<file path="src/rtl/range_arbiter.sv">
// range_arbiter: round-robin session arbiter in front of one shared
// range-finder datapath. A granted requester streams samples; the arbiter
// forwards them to the datapath on registered go/finish/data pins. It then
// captures the computed range and returns it with a one-cycle done pulse.
//
// Optional build macro RANGE_ARB_TIMEOUT_EN adds an idle-sample watchdog.
// The watchdog aborts a session after TIMEOUT_CYCLES RUN cycles without an
// accepted sample and pulses timeout together with done. Without the macro
// RUN waits indefinitely for the final sample and timeout is tied to 0.
module range_arbiter #(
    parameter int WIDTH          = 16,
    parameter int NUM_REQ        = 4,
    parameter int TIMEOUT_CYCLES = 255
) (
    input  logic                       clock,
    input  logic                       reset_n,
    input  logic [NUM_REQ-1:0]         req,
    input  logic [NUM_REQ*WIDTH-1:0]   req_data,
    input  logic [NUM_REQ-1:0]         req_valid,
    input  logic [NUM_REQ-1:0]         req_last,
    output logic [NUM_REQ-1:0]         grant,
    output logic [NUM_REQ-1:0]         done,
    output logic [WIDTH-1:0]           result,
    output logic                       busy,
    output logic                       timeout,
    output logic                       protocol_err,
    output logic [WIDTH-1:0]           rf_data,
    output logic                       rf_go,
    output logic                       rf_finish,
    input  logic [WIDTH-1:0]           rf_range,
    input  logic                       rf_error
);

    localparam int IDX_W = $clog2(NUM_REQ);

    typedef enum logic [1:0] {
        ST_IDLE,
        ST_RUN,
        ST_FIN,
        ST_DONE
    } state_t;

    state_t               state_reg, state_next;
    logic [NUM_REQ-1:0]   grant_reg, grant_next;
    logic [IDX_W-1:0]     grant_idx_reg, grant_idx_next;
    logic [IDX_W-1:0]     ptr_reg, ptr_next;
    logic [WIDTH-1:0]     rf_data_reg, rf_data_next;
    logic                 rf_go_reg, rf_go_next;
    logic                 rf_finish_reg, rf_finish_next;
    logic [WIDTH-1:0]     result_reg, result_next;
    logic [NUM_REQ-1:0]   done_reg, done_next;
    logic                 go_issued_reg, go_issued_next;
    logic                 last_pending_reg, last_pending_next;
    logic                 protocol_err_reg;

    logic [WIDTH-1:0]     sample_arr [NUM_REQ];
    logic [NUM_REQ-1:0]   take_vec;
    logic [NUM_REQ-1:0]   take_last_vec;
    logic [WIDTH-1:0]     sample_sel;
    logic                 run_open;
    logic                 take_any;
    logic                 take_last;
    logic                 to_hit;

    logic                 pick_found;
    logic [IDX_W-1:0]     pick_idx;
    logic [IDX_W:0]       cand;

    // Per-requester sample slices and grant-qualified accept strobes; only
    // the owner's valid/last can ever reach the datapath.
    generate
        for (genvar gi = 0; gi < NUM_REQ; gi++) begin : g_req
            assign sample_arr[gi]    = req_data[gi*WIDTH +: WIDTH];
            assign take_vec[gi]      = grant_reg[gi] & req_valid[gi];
            assign take_last_vec[gi] = grant_reg[gi] & req_valid[gi] & req_last[gi];
        end
    endgenerate

    // Samples are accepted only in RUN and only until the final one is seen.
    assign run_open  = (state_reg == ST_RUN) && !last_pending_reg;
    assign take_any  = run_open && (|take_vec);
    assign take_last = run_open && (|take_last_vec);

    // One-hot AND-OR mux of the owner's sample.
    always_comb begin
        sample_sel = '0;
        for (int k = 0; k < NUM_REQ; k++) begin
            if (grant_reg[k]) begin
                sample_sel = sample_sel | sample_arr[k];
            end
        end
    end

    // Round-robin pick: first requesting index at or above the pointer,
    // wrapping. Scanning from the far end lets the nearest candidate win.
    always_comb begin
        pick_found = 1'b0;
        pick_idx   = '0;
        cand       = '0;
        for (int k = NUM_REQ - 1; k >= 0; k--) begin
            cand = {1'b0, ptr_reg} + (IDX_W+1)'(k);
            if (cand >= (IDX_W+1)'(NUM_REQ)) begin
                cand = cand - (IDX_W+1)'(NUM_REQ);
            end
            if (req[cand[IDX_W-1:0]]) begin
                pick_found = 1'b1;
                pick_idx   = cand[IDX_W-1:0];
            end
        end
    end

`ifdef RANGE_ARB_TIMEOUT_EN
    localparam int TO_W = $clog2(TIMEOUT_CYCLES + 1);

    logic [TO_W-1:0] to_cnt_reg;
    logic            timed_out_reg;
    logic            timeout_reg;

    assign to_hit  = run_open && !take_any && (to_cnt_reg == TO_W'(TIMEOUT_CYCLES));
    assign timeout = timeout_reg;

    // Watchdog: restarts on RUN entry and on every accepted sample.
    always_ff @(posedge clock or negedge reset_n) begin
        if (!reset_n) begin
            to_cnt_reg <= '0;
        end else if (state_reg != ST_RUN || take_any) begin
            to_cnt_reg <= '0;
        end else if (!last_pending_reg && !to_hit) begin
            to_cnt_reg <= to_cnt_reg + TO_W'(1);
        end
    end

    // Remember an aborted session so timeout pulses alongside done.
    always_ff @(posedge clock or negedge reset_n) begin
        if (!reset_n) begin
            timed_out_reg <= 1'b0;
            timeout_reg   <= 1'b0;
        end else begin
            if (state_reg == ST_IDLE) begin
                timed_out_reg <= 1'b0;
            end else if (to_hit) begin
                timed_out_reg <= 1'b1;
            end
            timeout_reg <= (state_reg == ST_FIN) && timed_out_reg;
        end
    end
`else
    assign to_hit  = 1'b0;
    assign timeout = 1'b0;
`endif

    // Session FSM next-state and registered-output next values.
    always_comb begin
        state_next        = state_reg;
        grant_next        = grant_reg;
        grant_idx_next    = grant_idx_reg;
        ptr_next          = ptr_reg;
        rf_data_next      = rf_data_reg;
        rf_go_next        = 1'b0;
        rf_finish_next    = 1'b0;
        result_next       = result_reg;
        done_next         = '0;
        go_issued_next    = go_issued_reg;
        last_pending_next = last_pending_reg;

        case (state_reg)
            ST_IDLE: begin
                if (pick_found) begin
                    grant_next        = NUM_REQ'(1) << pick_idx;
                    grant_idx_next    = pick_idx;
                    go_issued_next    = 1'b0;
                    last_pending_next = 1'b0;
                    state_next        = ST_RUN;
                end
            end
            ST_RUN: begin
                if (last_pending_reg) begin
                    // Last sample reached the datapath last cycle; close now.
                    rf_finish_next = 1'b1;
                    state_next     = ST_FIN;
                end else if (take_any) begin
                    rf_data_next   = sample_sel;
                    rf_go_next     = !go_issued_reg;
                    go_issued_next = 1'b1;
                    if (take_last) begin
                        last_pending_next = 1'b1;
                    end
                end else if (to_hit) begin
                    // Finish only a session the datapath has actually started.
                    rf_finish_next = go_issued_reg;
                    state_next     = ST_FIN;
                end
            end
            ST_FIN: begin
                result_next = rf_finish_reg ? rf_range : '0;
                done_next   = grant_reg;
                grant_next  = '0;
                state_next  = ST_DONE;
            end
            ST_DONE: begin
                ptr_next   = (grant_idx_reg == IDX_W'(NUM_REQ - 1)) ? '0
                                                                   : grant_idx_reg + IDX_W'(1);
                state_next = ST_IDLE;
            end
            default: begin
                state_next = ST_IDLE;
            end
        endcase
    end

    // State and output registers; reset abandons any session silently.
    always_ff @(posedge clock or negedge reset_n) begin
        if (!reset_n) begin
            state_reg        <= ST_IDLE;
            grant_reg        <= '0;
            grant_idx_reg    <= '0;
            ptr_reg          <= '0;
            rf_data_reg      <= '0;
            rf_go_reg        <= 1'b0;
            rf_finish_reg    <= 1'b0;
            result_reg       <= '0;
            done_reg         <= '0;
            go_issued_reg    <= 1'b0;
            last_pending_reg <= 1'b0;
        end else begin
            state_reg        <= state_next;
            grant_reg        <= grant_next;
            grant_idx_reg    <= grant_idx_next;
            ptr_reg          <= ptr_next;
            rf_data_reg      <= rf_data_next;
            rf_go_reg        <= rf_go_next;
            rf_finish_reg    <= rf_finish_next;
            result_reg       <= result_next;
            done_reg         <= done_next;
            go_issued_reg    <= go_issued_next;
            last_pending_reg <= last_pending_next;
        end
    end

    // Sticky datapath misuse flag, cleared only by reset.
    always_ff @(posedge clock or negedge reset_n) begin
        if (!reset_n) begin
            protocol_err_reg <= 1'b0;
        end else if (rf_error) begin
            protocol_err_reg <= 1'b1;
        end
    end

    assign grant        = grant_reg;
    assign done         = done_reg;
    assign result       = result_reg;
    assign busy         = (state_reg != ST_IDLE);
    assign protocol_err = protocol_err_reg;
    assign rf_data      = rf_data_reg;
    assign rf_go        = rf_go_reg;
    assign rf_finish    = rf_finish_reg;

endmodule

</file>
<file path="config.mk">
export PLATFORM = asap7
export DESIGN_NAME = range_arbiter
export DESIGN_NICKNAME = d
export VERILOG_FILES = /design/src/rtl/range_arbiter.sv
export SDC_FILE = /design/constraint.sdc
export NUM_CORES = 1
export LEC_CHECK = 0
export ABC_AREA = 0
export BUFFER_PORTS_ARGS = -buffer_cell BUFx4_ASAP7_75t_R
export CAP_MARGIN = 20
export CORE_ASPECT_RATIO = 0.8
export CORE_MARGIN = 1
export CORE_UTILIZATION = 49
export CORNER = TC
export CTS_CLUSTER_DIAMETER = 30
export DETAILED_ROUTE_END_ITERATION = 6
export PLACE_DENSITY = 0.82
export RECOVER_POWER = 50
export SETUP_SLACK_MARGIN = 40.0
export SYNTH_ARGS = -nofsm -noshare
export SYNTH_HDL_FRONTEND = slang
export SYNTH_SLANG_ARGS = --single-unit
</file>
<file path="constraint.sdc">
# times in ps, capacitances in fF
create_clock -name clock -period 320 [get_ports clock]
set_clock_uncertainty 15 [all_clocks]
set_input_delay 32 -clock clock [delete_from_list [all_inputs] [get_ports clock]]
set_output_delay 32 -clock clock [all_outputs]
set_load 3 [all_outputs]
</file>
==> results.json <==
{
  "outcome": "complete, no violations",
  "die_x_microns": 11.93,
  "relSlewSlack_pct": 29.38,
  "yosys.area_share.simple_pct": 13.05,
  "fp.dieH_microns": 9.945,
  "required_ps": 345,
  "yosysWarnings": 1,
  "track_usage_pct": 10.04,
  "ys_ff_latch": 51,
  "cp.arrival_ps": 294,
  "fmax_ghz": 3.720,
  "ys_seq_area_share_pct": 50.00,
  "final_nets": 576,
  "cp-startpoint": "state_reg[1]",
  "clkTransAtPathRegs_ps": 41,
  "rr_worst_depth": 5,
  "area_growth_pct": 51.62,
  "cts_max_level": 2,
  "path_max_fanout": 17,
  "first_global_vias": 3338,
  "peakVddDrop_mv": 6.163,
  "layout_min_cycle_time_ps": 268.8,
  "drv_slew": 0,
  "start_util_pct": 49.97,
  "hpwl_microns": 740.8,
  "yosysUniqueCellTypes": 29,
  "clk_path_buf_depth": 2,
  "power_density_nw_per_um2": 17340,
  "fillers": 433,
  "synthArstFlopShare_pct": 100.0,
  "endpoint_kind": "flip-flop",
  "die_area_sq_um": 118.7,
  "yosys.area_share.adder_pct": 0,
  "fin_crit_sh_pct": 84.00,
  "drt_iter0_drc": 42,
  "drc_errors": 0,
  "tritoncts": "built",
  "place_congestion": 0.5463,
  "vias_per_cell": 6.411,
  "path_class": "flip-flop to flip-flop",
  "r2r-end": "result[2]",
  "final-hold-violation-count": 0,
  "worst_pin_slew_ps": 226.0,
  "synth_common_cells": "DFFASRHQNx1, INVx1, AO22x1, AND3x1, OA21x2",
  "synth-main-ff-cell": "DFFASRHQNx1",
  "synthCells": 270,
  "yosysTopAreaCell": "DFFASRHQNx1",
  "postLayoutSetupSlackWorst_ps": 51.20,
  "grt-ovfl-total": 0,
  "synth_compound_area_share_pct": 26.77,
  "insertion_delay_ps": 57,
  "port_buffers": 138,
  "tns_ps": 0,
  "io_pins": 140,
  "setup_violations": 0,
  "synth_top_area_share_pct": 50.00,
  "cts_sinks": 51,
  "regToRegStartpoint": "state_reg[1]",
  "endpoint": "result[2]",
  "detailroute.via_count": 3462,
  "ant_nets": 0,
  "grt_pass1_wl_mm": 1.516,
  "grt_max_degree": 52,
  "diodes": 0,
  "first_pass_iters": 3,
  "maxCapViolCount": 0,
  "hold_ws_ps": 8.557,
  "hold_class": "input port to flip-flop",
  "drt_wl_total_microns": 963,
  "post_drt_wl_per_cell_microns": 1.783,
  "core-area_sq_um": 77.38,
  "numCtsBuffers": 5,
  "netlist_area_sq_um": 38.67,
  "synth_comb_area_leader": "compound AO/OA/AOI/OAI gates",
  "rsz0062_at_grt": "no",
  "critical_path.startpoint_type": "flip-flop",
  "synthXorXnorAreaFrac_pct": 0.4148,
  "yosysMostFrequentCell": "DFFASRHQNx1",
  "drive_gt1_share_pct": 45.23,
  "reg2reg_slack_ps": 51,
  "num_rows": 29,
  "synth_area_leaders": "DFFASRHQNx1, AO22x1, OA21x2",
  "clock-root-buffer": "BUFx2",
  "p_leak_nw": 46.87,
  "dp_slack_ps": 45.64,
  "syn_area_per_cell_sq_um": 0.1432
}
[repair_timing]
item / 4_1_cts / 5_1_grt
setup buffers: 1 / 4
endpoints found under the hold margin: 68 / 0
pin swaps: 0 / 1
setup endpoints to repair: 6 / 11
hold buffers: 20 / 0
resized for setup: 0 / 1
[worst min path at each step]
stage | from | to | slack [ps] | cells past startpoint
final | rf_range[4] | result[4] | 9 | 4
after global routing | rf_range[4] | result[4] | 5 | 4
after CTS | rf_range[4] | result[4] | 7 | 4
after detailed placement | go_issued_reg | go_issued_reg | 43 | 1
after global placement | go_issued_reg | go_issued_reg | 42 | 1
after floorplan | reset_n | done[0] | -4 | 0
[worst max-delay path, stage by stage, from the launching register on]
cell         delay [ps]
DFFASRHQNx1          70
BUFx2                32
INVx1                35
AND2x2               52
AND3x1               32
AO21x1               16
[power by group]
group	internal, mW	switching, mW	leakage, nW
registers	0.270	0.0299	8.31
logic	0.329	0.297	37.8
clock network	0.0351	0.0553	0.784
total	0.634	0.383	46.9
[cell usage in the layout, fill, tap and decap left out, types with 4 or more instances in the layout]
| cell | instances |
|---|---|
| AO22x1 | 32 |
| AO21x1 | 21 |
| OR2x2 | 4 |
| DFFASRHQNx1 | 51 |
| OA21x2 | 22 |
| NAND2x1 | 4 |
| AND3x1 | 22 |
| NOR2x1 | 4 |
| TIEHIx1 | 51 |
| BUFx3 | 8 |
| OR3x1 | 16 |
| INVx1 | 50 |
| BUFx2 | 29 |
| BUFx4 | 138 |
[kinds of logic (layout without fill, tap and decap cells)]
logic type / Yosys count / after routing
other: 2 / 52
buffers and inverters: 69 / 231
AND/OR/NAND/NOR: 56 / 56
XOR/XNOR: 1 / 1
flip-flops: 51 / 51
AO/OA/AOI/OAI: 91 / 91
[layout make-up]
type                    count  area, sq um  area share (%)
clock buffers               8       0.7144           1.219
inverters                  53        2.377           4.054
multi-input cells         148        15.56           26.54
flip-flops and latches     51        19.33           32.98
well taps                  58        1.691           2.885
tie cells                  52        2.274           3.880
repair buffers            170        16.68           28.45
[per-layer routing]
layer  vias to the layer above  GRT usage (%)  wire length (microns)
M1                        1294              -                      -
M4                         124          3.507                    113
M7                           -              0                      0
M5                           0          6.007                    115
M6                           0              0                      0
M3                         272          19.10                    435
M2                        1772          21.06                    298
[metrics by stage]
step           instance area [sq um]  cells  total power, mW  util [%]
2_1_floorplan                  40.85    320           0.7369         -
3_3_place_gp                   55.93    507           0.8997     72.28
3_5_place_dp                   55.93    507           0.9068     72.28
4_1_cts                        58.19    536           0.9990     75.20
5_1_grt                        58.63    540            1.053     75.77
6_report                       58.63    540            1.016     75.77
No activity file was read; power rests on OpenSTA's default activity.
